==> src/rtl/secuenciador_lecturas_mem_pkg.sv <==
// Shared types for the memory read sequencer.
// Holds the FSM state encoding and a clog2 helper for counter widths.
package secuenciador_lecturas_mem_pkg;

  typedef enum logic [2:0] {
    REPOSO  = 3'd0,
    CARGA   = 3'd1,
    LECTURA = 3'd2,
    DRENAJE = 3'd3,
    FIN     = 3'd4
  } estado_t;

  function automatic int clog2(input int v);
    int r;
    r = 0;
    while ((1 << r) < v) r++;
    return r;
  endfunction

endpackage

==> src/rtl/FlipFlopD_Habilitado.sv <==
// Enabled D register with synchronous active-high reset.
// Ports: clk, reset, habilitado (load enable), d -> q.
module FlipFlopD_Habilitado #(
  parameter int ANCHO = 1
) (
  input  logic             clk,
  input  logic             reset,
  input  logic             habilitado,
  input  logic [ANCHO-1:0] d,
  output logic [ANCHO-1:0] q
);

  always_ff @(posedge clk) begin
    if (reset) q <= '0;
    else if (habilitado) q <= d;
  end

endmodule

==> src/rtl/secuenciador_lecturas_mem_contador.sv <==
// contador_pendientes: up/down count of reads accepted but not returned.
// Ports: clk, reset, incrementar, decrementar -> lleno (at MAXIMO), vacio.
module contador_pendientes
  import secuenciador_lecturas_mem_pkg::*;
#(
  parameter int MAXIMO = 4,
  parameter int W      = clog2(MAXIMO + 1)
) (
  input  logic clk,
  input  logic reset,
  input  logic incrementar,
  input  logic decrementar,
  output logic lleno,
  output logic vacio
);

  logic [W-1:0] cuenta_q;

  assign lleno = (cuenta_q == W'(MAXIMO));
  assign vacio = (cuenta_q == '0);

  // Accept and return in the same cycle cancel out.
  always_ff @(posedge clk) begin
    if (reset) begin
      cuenta_q <= '0;
    end else if (incrementar && !decrementar && !lleno) begin
      cuenta_q <= cuenta_q + 1'b1;
    end else if (decrementar && !incrementar && !vacio) begin
      cuenta_q <= cuenta_q - 1'b1;
    end
  end

endmodule

==> src/rtl/secuenciador_lecturas_mem.sv <==
// Read sequencer: issues word reads from memory and fills line buffers
// round-robin. Ports: start/config in, memory read port (mem_*), line
// buffer write port (buffer_*), ocupado/terminado status.
// Optional SECUENCIADOR_ABORTO_EN adds input abortar (early stop).
module secuenciador_lecturas_mem
  import secuenciador_lecturas_mem_pkg::*;
#(
  parameter int BITS_BUS_DATOS_INSTR = 21,
  parameter int BITS_BUFFERS_IMAGEN  = 3,
  parameter int BITS_DATOS_MEM       = 32,
  parameter int PALABRAS_POR_BUFFER  = 128,
  parameter int MAX_PENDIENTES       = 4
) (
  input  logic                            clk,
  input  logic                            reset,
  input  logic                            inicio,
`ifdef SECUENCIADOR_ABORTO_EN
  input  logic                            abortar,
`endif
  input  logic [BITS_BUS_DATOS_INSTR-1:0] direccion_mem_inicio_imagen,
  input  logic [BITS_BUS_DATOS_INSTR-1:0] cantidad_lecturas_mem,
  input  logic [BITS_BUFFERS_IMAGEN-1:0]  cantidad_buffers_internos,
  output logic [BITS_BUS_DATOS_INSTR-1:0] mem_direccion,
  output logic                            mem_lectura,
  input  logic                            mem_espera,
  input  logic                            mem_dato_valido,
  input  logic [BITS_DATOS_MEM-1:0]       mem_dato,
  input  logic                            buffer_listo,
  output logic                            buffer_escritura,
  output logic [BITS_DATOS_MEM-1:0]       buffer_dato,
  output logic [BITS_BUFFERS_IMAGEN-1:0]  buffer_indice,
  output logic                            ocupado,
  output logic                            terminado
);

  localparam int BD = BITS_BUS_DATOS_INSTR;
  localparam int BB = BITS_BUFFERS_IMAGEN;
  localparam int AP0 = clog2(PALABRAS_POR_BUFFER);
  localparam int AP = (AP0 < 1) ? 1 : AP0;

  estado_t estado_q;
  logic [BD-1:0] cfg_dir, cfg_cant, enviados_q;
  logic [BB-1:0] cfg_buf, ultimo_buf, indice_q;
  logic [AP-1:0] palabra_q;
  logic [BITS_DATOS_MEM-1:0] dato_q;
  logic escritura_q, retenido_q;
  logic en_carga, acepta, ultimo, recibe;
  logic lleno, vacio, parar, corta;

  assign en_carga = (estado_q == CARGA);

  FlipFlopD_Habilitado #(.ANCHO(BD)) u_cfg_dir (
    .clk(clk), .reset(reset), .habilitado(en_carga),
    .d(direccion_mem_inicio_imagen), .q(cfg_dir)
  );

  FlipFlopD_Habilitado #(.ANCHO(BD)) u_cfg_cant (
    .clk(clk), .reset(reset), .habilitado(en_carga),
    .d(cantidad_lecturas_mem), .q(cfg_cant)
  );

  FlipFlopD_Habilitado #(.ANCHO(BB)) u_cfg_buf (
    .clk(clk), .reset(reset), .habilitado(en_carga),
    .d(cantidad_buffers_internos), .q(cfg_buf)
  );

  contador_pendientes #(.MAXIMO(MAX_PENDIENTES)) u_pend (
    .clk(clk), .reset(reset),
    .incrementar(acepta), .decrementar(recibe),
    .lleno(lleno), .vacio(vacio)
  );

  // A count of zero buffers behaves as a single buffer.
  assign ultimo_buf = (cfg_buf == '0) ? '0 : cfg_buf - 1'b1;

  // retenido_q keeps a stalled request up regardless of buffer_listo.
  assign mem_lectura = (estado_q == LECTURA) &&
    (retenido_q || (!lleno && buffer_listo && !parar));
  assign mem_direccion = cfg_dir + enviados_q;
  assign acepta = mem_lectura && !mem_espera;
  assign ultimo = acepta && (enviados_q == cfg_cant - 1'b1);
  assign recibe = mem_dato_valido && (estado_q != REPOSO);

`ifdef SECUENCIADOR_ABORTO_EN
  logic aborto_q;
  assign parar = aborto_q;
  // A stalled request must still complete before draining.
  assign corta = (abortar || aborto_q) &&
    !(mem_lectura && mem_espera);
`else
  assign parar = 1'b0;
  assign corta = 1'b0;
`endif

  assign buffer_escritura = escritura_q;
  assign buffer_dato      = dato_q;
  assign buffer_indice    = indice_q;
  assign ocupado          = (estado_q != REPOSO);
  assign terminado        = (estado_q == FIN);

  always_ff @(posedge clk) begin
    if (reset) begin
      estado_q    <= REPOSO;
      enviados_q  <= '0;
      retenido_q  <= 1'b0;
      escritura_q <= 1'b0;
      dato_q      <= '0;
      indice_q    <= '0;
      palabra_q   <= '0;
`ifdef SECUENCIADOR_ABORTO_EN
      aborto_q    <= 1'b0;
`endif
    end else begin
      retenido_q  <= mem_lectura && mem_espera;
      escritura_q <= recibe;
      if (recibe) dato_q <= mem_dato;

      if (en_carga) begin
        palabra_q <= '0;
        indice_q  <= '0;
      end else if (escritura_q) begin
        if (palabra_q == AP'(PALABRAS_POR_BUFFER - 1)) begin
          palabra_q <= '0;
          indice_q  <= (indice_q == ultimo_buf) ?
                       '0 : indice_q + 1'b1;
        end else begin
          palabra_q <= palabra_q + 1'b1;
        end
      end

      case (estado_q)
        REPOSO: begin
          if (inicio) estado_q <= CARGA;
        end
        CARGA: begin
          enviados_q <= '0;
`ifdef SECUENCIADOR_ABORTO_EN
          aborto_q   <= 1'b0;
`endif
          estado_q <= (cantidad_lecturas_mem == '0) ?
                      FIN : LECTURA;
        end
        LECTURA: begin
          if (acepta) enviados_q <= enviados_q + 1'b1;
`ifdef SECUENCIADOR_ABORTO_EN
          if (abortar) aborto_q <= 1'b1;
`endif
          if (ultimo || corta) estado_q <= DRENAJE;
        end
        DRENAJE: begin
          if (vacio) estado_q <= FIN;
        end
        FIN: begin
          estado_q <= REPOSO;
        end
        default: estado_q <= REPOSO;
      endcase
    end
  end

endmodule

==> config.mk <==
export PLATFORM = asap7
export DESIGN_NAME = secuenciador_lecturas_mem
export DESIGN_NICKNAME = d
export VERILOG_FILES = /design/src/rtl/secuenciador_lecturas_mem_pkg.sv /design/src/rtl/FlipFlopD_Habilitado.sv /design/src/rtl/secuenciador_lecturas_mem_contador.sv /design/src/rtl/secuenciador_lecturas_mem.sv
export SDC_FILE = /design/constraint.sdc
export NUM_CORES = 1
export LEC_CHECK = 0
export BUFFER_PORTS_ARGS = -buffer_cell BUFx2_ASAP7_75t_R
export CORE_MARGIN = 1
export CORE_UTILIZATION = 55
export CORNER = TC
export DETAILED_ROUTE_END_ITERATION = 8
export GPL_TIMING_DRIVEN = 1
export PLACE_DENSITY_LB_ADDON = 0.15
export REMOVE_ABC_BUFFERS = 1
export SYNTH_ARGS = -nofsm -noshare
export SYNTH_HDL_FRONTEND = slang
export SYNTH_SLANG_ARGS = --single-unit
==> constraint.sdc <==
# times in ps, capacitances in fF
create_clock -name clk -period 1120 [get_ports clk]
set_clock_uncertainty 10 [all_clocks]
set_input_delay 336 -clock clk [delete_from_list [all_inputs] [get_ports clk]]
set_output_delay 336 -clock clk [all_outputs]
set_load 2 [all_outputs]
Word level (Yosys, flattened, before mapping)

Index checks and enable logic that the tools add are counted.
W data, S select, Z words.

Bits of input ports: 83
Register bits after elaboration: 116
Output and inout port bits: 60

$add $sub $neg: 8
Reduce and logical (&&, ||, !) cells: 27
Muxes and demuxes: 12
Equal/unequal tests: 12

Operator list:

| operator                | count |
|---|---|
| $pmux W21 S2            | 1 |
| $mux W3                 | 8 |
| $add A21 B1 Y21 const B | 1 |
| $add A21 B21 Y21        | 1 |
| $eq A21 B21 Y1          | 1 |
| $logic_not A21 Y1       | 1 |
| $mux W21                | 1 |
| $sub A21 B1 Y21 const B | 1 |
| $pmux W3 S4             | 1 |
| $logic_and A1 B1 Y1     | 10 |
| $logic_not A3 Y1        | 3 |
| $add A7 B1 Y7 const B   | 1 |
| $eq A7 B7 Y1 const B    | 1 |
| $mux W7                 | 1 |
| $add A3 B1 Y3 const B   | 2 |
| $eq A3 B2 Y1 const B    | 2 |
| $eq A3 B3 Y1 const B    | 2 |
| $ne A2 B2 Y1 const B    | 3 |
| $sub A3 B1 Y3 const B   | 2 |
| $logic_not A1 Y1        | 5 |
| $reduce_and A2 Y1       | 2 |
| $reduce_bool A2 Y1      | 2 |
| $eq A3 B1 Y1 const B    | 1 |
| $eq A3 B3 Y1            | 1 |
| 5 further kinds         | 5 |

Logic depth before layout (Yosys ltp)

Gate-level depths: netlist of run 1.

Depth in word-level cells: 11
Gate-level depth with buffers: 13
Gate-level depth less buffers: 12

By module

From an unflattened synthesis of run 1, not the netlist that was laid out.

Cells, all modules: 891
Area total of the unflattened synthesis: 108.402 µm²

Modules (own cells, without submodules):

| module                                | area an instance (µm²) | cells an instance | times used | sequential area each (µm²) |
|---|---|---|---|---|
| secuenciador_lecturas_mem             | 75.102                 | 624               | 1          | 19.829 |
| FlipFlopD_Habilitado (u_cfg_cant ...) | 14.099                 | 112               | 2          | 6.124 |
| contador_pendientes                   | 3.222                  | 28                | 1          | 0.875 |
| FlipFlopD_Habilitado (u_cfg_buf)      | 1.881                  | 15                | 1          | 0.875 |

Worst setup path after synthesis of run 1

No wires, ideal clock.

Path type: register -> output
From: register enviados_q[0]
To: output port mem_direccion[19]
Data required time: 774.0 ps
Cell stages (with the launch flop): 14
Arrival: 406.0 ps
Slack: 368.0 ps
Path buffers: 1
Cells stage by stage: DFFHQNx1 > BUFx2 > NOR2x1 > FAx1 > INVx1 > FAx1 > MAJx2 > MAJx2 > OA21x2 > OA31x2 > OA31x2 > OA21x2 > OA31x2 > XNOR2x2

Word-level cells in the longest chain between the ends: 1

Ends and longest elaborated chain:

| item                     | RTL line                         | RTL |
|---|---|---|
| start: declaration       | secuenciador_lecturas_mem.sv:42  | `logic [BD-1:0] cfg_dir, cfg_cant, enviados_q;` |
| start signal: assignment | secuenciador_lecturas_mem.sv:144 | `if (acepta) enviados_q <= enviados_q + 1'b1;` |
| $add A21 B21 Y21         | secuenciador_lecturas_mem.sv:79  | `assign mem_direccion = cfg_dir + enviados_q;` |
| end: declaration         | secuenciador_lecturas_mem.sv:23  | `output logic [BITS_BUS_DATOS_INSTR-1:0] mem_direccion,` |

Every way passes these cells.

Worst setup path in the final report of run 1

Same ends and word-level chain as after synthesis.

==> results.txt, run 1 <==
The post-synthesis compound-gate area fraction is 0.220. The tools report the final net count as 958. The part of the total power dissipated in the clock network was 0.412; the unique cell type count in the Yosys netlist was 39.

The run gives 0 as the antenna cell count. In this run the worst path has a maximum fanout of 8. The largest net degree at the start of global routing was 88; the power per unit of standard cell area was 3190 mW/mm2. For the number of failing hold endpoints at the final stage, the log shows 0. The number of optimization iterations in the first detailed-route pass is 4, and the proportion of power drawn by combinational gates is 0.202. For this design the total switching power over the nets is 0.103 mW. The mapped netlist covers 99.9 um2. Once detailed placement completed, the half-perimeter wirelength came to 1.43 mm. The proportion of synthesized flip-flops having asynchronous set or reset was 0; the number of endpoints failing setup at the final stage was 0. The depth of the most critical reg-to-reg path is 7, and the peak supply drop is 0.00106 V. The worst path arrival time came out at 543 ps. Number of max-slew violations in the final report: 0.

The endpoint class of the critical path is an output port. The congestion estimate from routability-driven global placement came to 0.586. The number of clock buffers inserted by TritonCTS came out at 17. The internal power of the cells totals 0.264 mW. Utilization of the core after routing: 0.646. The worst register-to-register path begins at estado_q[1]. The register bit total from synthesis is 116, and the share of synthesized cell area in full adder, half adder and majority cells is 0.0198. After routing, the total negative slack on setup checks comes to 0 ps. The fraction of final layout cells with drive strength greater than 1 was 0.484. Timing would allow up to 1.12 GHz. The tools report the kind of launch point of the worst setup path as a flop.

The critical path contains buffers and inverters numbering 2 combined. Path length in cells of the critical path: 13. For this run the aggregate overflow at the end of global routing stands at 0. Placed instance count: 952. Clock latency on the worst-skew pair: 83 ps. The final critical path time including I/O delays and setup works out to 889 ps.

In this run the worst setup path begins at enviados_q[0]. After synthesis, the largest family of logic cells by area is simple AND/OR/NAND/NOR gates. Port buffering added 142 buffers. Maximum count of clock buffers along a single path: 2. The critical path capture point is mem_direccion[19].

The run finished with clean final reports. The beginning of the worst hold path is palabra_q[4]. Slowest stage cell on the critical path: DFFHQNx1_ASAP7_75t_R. Most used flip-flop cell after synthesis: DFFHQNx1_ASAP7_75t_R.

For the area inside the core boundary, the log shows 178 um2. The kind of cell adding the most delay to the critical path was compound AO/OA/AOI/OAI gates. Die extent in x: 15.5 um.

Clock transition at the registers of the reported paths: 16 ps. The via count of the first global-routing pass was 6966; the critical path's largest stage delay was 79 ps. The share of synthesized cell area in and, or, nand and nor gates was 0.226; the proportion of power drawn by flip-flops and latches was 0.386.

The depth of the CTS H-tree came out at 4. The cell that appears most often on the critical path is OA31x2_ASAP7_75t_R. Wire length of the first global-routing pass: 3.17 mm.

The count of synthesis-stage warnings from yosys is 1. In this run, the number of DRC markers left after iteration 0 of detailed routing was 168. Overall power consumption after layout is estimated at 0.367 mW.

For this design the top-level I/O count stands at 143. The initialized floorplan defines 49 standard-cell rows. The number of setup buffers added after CTS is 0. Data on the critical path is required at its endpoint by 774 ps.

The routed layout has 7138 vias. After detailed routing, the average wire length per cell comes to 1.99 um. Synthesized-area fraction occupied by xor and xnor cells: 0.117. The worst register-to-register path ends at u_pend.cuenta_q[1]. TritonCTS built the clock tree.

Setup repair after global routing left no endpoint under its margin. Summing all placed instances gives a cell area of 109 um2. The logs give 0 for the total of hold buffers inserted after clock tree synthesis and 984 for the filler-free cell count of the finished design. The run gives 0 as the final antenna-violating net count.

The logs give 664 ps for the internal reg-to-reg setup slack and 116 for the number of sinks driven by the clock tree. The critical setup path kind is flop to output port. Synthesis produced a netlist whose cell count is 769. The combined global-route utilization of all metal layers was 0.0994; the height of the die was 15.5 um. The relative slew slack was 0.223.

The number of gates resized after CTS was 0. Class of the most critical hold timing path: flop to flop. Post-route clock period utilization: 0.794.

The mean instance size in the synthesized netlist was 0.130 um2; the total detailed-routing wirelength was 1.96 mm. In this run the static leakage power is 109 nW. For the effective utilization at floorplan, the log shows 0.562. Cell at the root of the clock tree: BUFx4_ASAP7_75t_R. The via count normalized by instance count is 7.25, and the switching share of power is 0.279.

The area growth from synthesis to layout is 15.0%. The run gives 0 as the max-capacitance violation count. The signal on the critical path passes through NOR2x1 > FAx1 > INVx1 > FAx1 > MAJx2 > MAJx2 > OA21x2 > OA31x2 > OA31x2 > OA21x2 > OA31x2 > XNOR2x2 > BUFx2. The die covers 240 um2. The final instance area came out at 115 um2. The logs give 0 for the post-route DRC violation count and 0.339 for the register area share after synthesis. The transition time at the pin with the least slew margin works out to 248 ps.
[flip-flops by register name, indices dropped and copies added (netlist names)]
name and count:
buffer_dato 32, buffer_escritura 1, buffer_indice 3, enviados_q 21, estado_q 3, palabra_q 7
retenido_q 1, u_cfg_buf.q 3, u_cfg_cant.q 21, u_cfg_dir.q 21, u_pend.cuenta_q 3
[cell type report]
class / count / area (um2)
fillers: 888 / 63.0
clock inverters: 12 / 1.92
multi-input cells: 524 / 58.3
inverters: 70 / 3.08
well taps: 98 / 2.86
clock buffers: 20 / 4.36
repair buffers: 144 / 10.5
flip-flops and latches: 116 / 33.8
[worst min-delay path: cells and delay by family, from the launching register on]
family | cells | cell delay, ps
DFF | 1 | 55
and+or+nand+nor | 2 | 26
[worst min path at each step]
stage	slack, ps	depth (start not counted)	to
4_1_cts	58	2	palabra_q[6]
6_report	57	2	palabra_q[4]
5_1_grt	60	2	palabra_q[6]
3_3_place_gp	55	2	palabra_q[6]
3_5_place_dp	57	2	palabra_q[4]
2_1_floorplan	54	2	palabra_q[6]
[power groups by stage]
stage	Sequential [mW]	Clock, mW	Combinational (mW)
4_1_cts	0.142	0.153	0.0742
6_report	0.142	0.151	0.0740
3_3_place_gp	0.146	0	0.0729
3_5_place_dp	0.146	0	0.0738
2_1_floorplan	0.145	0	0.0586
5_1_grt	0.142	0.157	0.0774
[routing by layer]
metal  GRT usage  vias to the layer above  wire (um)
M1             -                     2869          -
M4        0.0479                       76        200
M6             0                        0          0
M7             0                        -          0
M5        0.0342                        0         78
M2         0.205                     3836        724
M3         0.199                      357        951
[through the flow]
step,setup WS [ps],hold WS (ps)
2_1_floorplan,361,53.5
3_3_place_gp,324,54.9
3_5_place_dp,320,56.8
4_1_cts,230,57.8
5_1_grt,213,60.4
6_report,231,57.4
[synth_stat cells, types with 3 or more instances]
master,number,area share
DFFHQNx1_ASAP7_75t_R,116,0.34
OA211x2_ASAP7_75t_R,90,0.11
NAND2x1_ASAP7_75t_R,72,0.063
INVx1_ASAP7_75t_R,70,0.031
AO21x1_ASAP7_75t_R,48,0.042
BUFx2_ASAP7_75t_R,48,0.035
AND3x1_ASAP7_75t_R,40,0.035
XOR2x2_ASAP7_75t_R,38,0.061
XNOR2x2_ASAP7_75t_R,34,0.055
OR3x1_ASAP7_75t_R,28,0.025
AND2x2_ASAP7_75t_R,26,0.023
OR2x2_ASAP7_75t_R,23,0.020
OA21x2_ASAP7_75t_R,18,0.018
OAI21x1_ASAP7_75t_R,16,0.019
AND4x1_ASAP7_75t_R,12,0.012
MAJx2_ASAP7_75t_R,12,0.016
OR4x1_ASAP7_75t_R,12,0.012
NOR2x1_ASAP7_75t_R,8,0.0070
BUFx3_ASAP7_75t_R,6,0.0053
OR5x1_ASAP7_75t_R,6,0.0070
AOI21x1_ASAP7_75t_R,5,0.0058
AND5x1_ASAP7_75t_R,4,0.0047
AOI211x1_ASAP7_75t_R,4,0.0070
BUFx6f_ASAP7_75t_R,4,0.0058
NAND3x1_ASAP7_75t_R,4,0.0064
OA31x2_ASAP7_75t_R,4,0.0088
NOR3x1_ASAP7_75t_R,3,0.0048
OAI22x1_ASAP7_75t_R,3,0.0044
[placed cells by master (no fill, tap or decap), types with 4 or more instances in the layout]
cell                  synthesis  layout
INVx1_ASAP7_75t_R            70      69
AND2x2_ASAP7_75t_R           26      26
BUFx10_ASAP7_75t_R            0      16
AND3x1_ASAP7_75t_R           40      40
OR5x1_ASAP7_75t_R             6       6
OR4x1_ASAP7_75t_R            12      12
AND5x1_ASAP7_75t_R            4       4
BUFx2_ASAP7_75t_R            48     142
XNOR2x2_ASAP7_75t_R          34      34
OA21x2_ASAP7_75t_R           18      18
AND4x1_ASAP7_75t_R           12      12
NOR2x1_ASAP7_75t_R            8       8
OA211x2_ASAP7_75t_R          90      90
NAND3x1_ASAP7_75t_R           4       4
MAJx2_ASAP7_75t_R            12      12
NAND2x1_ASAP7_75t_R          72      72
OR3x1_ASAP7_75t_R            28      28
INVx5_ASAP7_75t_R             0       5
AOI21x1_ASAP7_75t_R           5       5
OR2x2_ASAP7_75t_R            23      23
DFFHQNx1_ASAP7_75t_R        116     116
AO21x1_ASAP7_75t_R           48      48
OA31x2_ASAP7_75t_R            4       4
XOR2x2_ASAP7_75t_R           38      38
AOI211x1_ASAP7_75t_R          4       4
OAI21x1_ASAP7_75t_R          16      16
[logic make-up (layout without fill, tap and decap cells)]
family	count (synthesis)	in the layout
XOR/XNOR	73	73
AND/OR/NAND/NOR	242	242
buffers and inverters	129	246
adder cells (fa/ha/maj)	14	14
flip-flops	116	116
AO/OA/AOI/OAI	195	195
(Power assumes the default switching activity.)
==> run 2: changes to the inputs <==
==> constraint.sdc (replaced) <==
# times in ps, capacitances in fF
create_clock -name clk -period 850 [get_ports clk]
set_clock_uncertainty 10 [all_clocks]
set_input_delay 255 -clock clk [delete_from_list [all_inputs] [get_ports clk]]
set_output_delay 255 -clock clk [all_outputs]
set_load 2 [all_outputs]
==> run 2 against run 1 <==
  * First-iteration DRC count fell by 21%
  * Sequential power rose by 32%
  * Via count barely moved
  * Routed wire length fell by 0.46%
  * Critical path depth did not move
  * Highest routed layer unchanged
  * Global-route usage barely moved
==> results.txt, run 2 (synthesis results as in run 1) <==
The flow ran to the end, and the final reports show no timing, DRC or antenna violations. TritonCTS built the clock tree. In the layout the commonest cells are BUFx2_ASAP7_75t_R (143), DFFHQNx1_ASAP7_75t_R (116), OA211x2_ASAP7_75t_R (90), NAND2x1_ASAP7_75t_R (72), INVx1_ASAP7_75t_R (69). In the routed design, unresolved DRC markers number 0. The clock latency on the worst-skew pair was 82 ps. The die is 15.5 um wide. The via count normalized by instance count was 7.25.

The clock passes through at most 2 buffers. Hold timing on the final database bottoms out at a slack of 57.1 ps. The final HPWL from detailed placement was 1.41 mm. The tools report the combined global-route utilization of all metal layers as 0.0999.

The first TritonRoute pass finished after 3 iterations. The average wire per standard cell was 1.98 um. Prior to clock tree synthesis, the placed netlist has a worst setup slack of 131 ps. The height of the die came out at 15.5 um. Gates resized during post-CTS repair numbered 0. The worst setup path is of the flop to output port kind. The worst path in the final design needs a cycle of 808 ps, including I/O delays and setup. The die covers 240 um2. The effective utilization at floorplan is 0.562, and the number of buffer cells added on primary ports is 142. The first global-routing pass estimated 3.17 mm of wire.

The power per unit of standard cell area works out to 4300 mW/mm2. On the critical path the largest part of the delay comes from compound AO/OA/AOI/OAI gates. The library cell used most frequently in the layout, excluding fill and tap cells, is BUFx2_ASAP7_75t_R.

Setup repair after global routing left no endpoint under its margin. The number of endpoints failing setup at the final stage is 0. Largest net degree at the start of global routing: 88. The required time of the worst setup path was 585 ps. Wire segments on M4 add up to 193 um in the final route. The run gives 543 ps as the worst path arrival time.

The path class of the tightest hold or removal check is flop to flop. For the max-capacitance violation count, the log shows 0. The fraction of final layout cells with drive strength greater than 1 was 0.484. The number of placed instances, taps included, is 952.

At the pin with the least slew margin, the transition time is 255 ps. The tools report the cell at the root of the clock tree as BUFx4_ASAP7_75t_R. For this block, wires on M2 add up to 728 um.

Filler cell count: 942. The number of antenna diodes in the final layout is 0. The run gives 1.95 mm as the total detailed-routing wirelength. The worst setup path is captured at an output port. Once the clock tree was built, the setup fixing pass inserted 0 buffers. The count of cells in the finished layout, fillers not included, comes to 984. The reported leakage power is 109 nW, and the worst path buffer plus inverter count is 2. The number of failing hold endpoints at the final stage is 0, and the area growth from synthesis to layout is 14.6%. Post-route clock period utilization: 0.951.

Detailed routing placed a total of 947 um of wire on M3. The logs give 0 for the total overflow reported by the global router and 0 ps for the post-route setup TNS. Clock tree synthesis found a total of 116 sinks. The top-level I/O count was 143; the number of clock buffers inserted by TritonCTS was 17. The slowest stage cell on the critical path is DFFHQNx1_ASAP7_75t_R. The run gives 178 um2 as the area inside the core boundary. For the maximum clock rate, the log shows 1.24 GHz. The total power draw was 0.492 mW. The via count of the first global-routing pass was 6964; the final worst setup slack was 41.6 ps. For this run, the post-layout net count is 958.

Clock-pin slew was measured on the worst setup and hold paths at 14 ps. The initialized floorplan defines 49 standard-cell rows. The total of hold buffers inserted after clock tree synthesis was 0; the largest fanout on the critical path was 8. The worst setup path is launched from a flop. Traced cell by cell, the critical path runs through NOR2x1 > FAx1 > INVx1 > FAx1 > MAJx2 > MAJx2 > OA21x2 > OA31x2 > OA31x2 > OA21x2 > OA31x2 > XNOR2x2 > BUFx2.

In this design, the stage delay of the slowest critical-path cell is 79 ps. The tools report the number of max-slew violations in the final report as 0. The global placement routability congestion was 0.590; the DRC marker count from the first detailed-route iteration was 133. In this run the number of H-tree levels came out at 4. IR analysis of the VDD net gives a maximum drop of 0.00175 V. The relative slew slack is 0.204. The register with the most flip-flops in the layout has 32 of them. The final antenna-violating net count is 0, and the total via count in the routed design is 7132. The cell repeated most along the worst path was OA31x2_ASAP7_75t_R.
==> run 2: through the flow <==
stage / util / instance area (um2)
final: 0.644 / 115
after global routing: 0.644 / 115
after CTS: 0.644 / 115
after detailed placement: 0.610 / 109
after global placement: 0.610 / 109
after floorplan: - / 95.2
==> run 2: path summary, 6_finish.rpt <==
kind | startpoint | end | slack, ps | cells after the start
max reg2reg | estado_q[1] | u_pend.cuenta_q[1] | 402 | 7
min reg2reg | palabra_q[1] | palabra_q[1] | 57 | 2
min | palabra_q[1] | palabra_q[1] | 57 | 2
max | enviados_q[0] | mem_direccion[19] | 42 | 13
==> run 2: report_power, final <==
part           switching [mW]  total (mW)  internal (mW)
sequential             0.0100       0.187          0.177
combinational          0.0430      0.0976         0.0545
clock                  0.0729       0.207          0.134
==> run 2: cell type report <==
class	count	area [um2]	share of cell area
flip-flops and latches	116	33.8	0.295
inverters	70	3.08	0.0269
clock inverters	6	0.569	0.00496
repair buffers	144	10.5	0.0919
clock buffers	26	5.37	0.0468
well taps	98	2.86	0.0250
multi-input cells	524	58.3	0.509
==> run 2: tightest hold or removal path: cells and delay by family (launching register included) <==
family | cells | cell delay, ps
DFF | 1 | 54
and+or+nand+nor | 1 | 17
AOI/OAI and AO/OA | 1 | 10
==> run 2: per-layer routing <==
metal / global-route usage / part of all wire
M5: 0.0327 / 0.040
M7: 0 / 0
M3: 0.197 / 0.49
M6: 0 / 0
M2: 0.210 / 0.37
M4: 0.0491 / 0.099
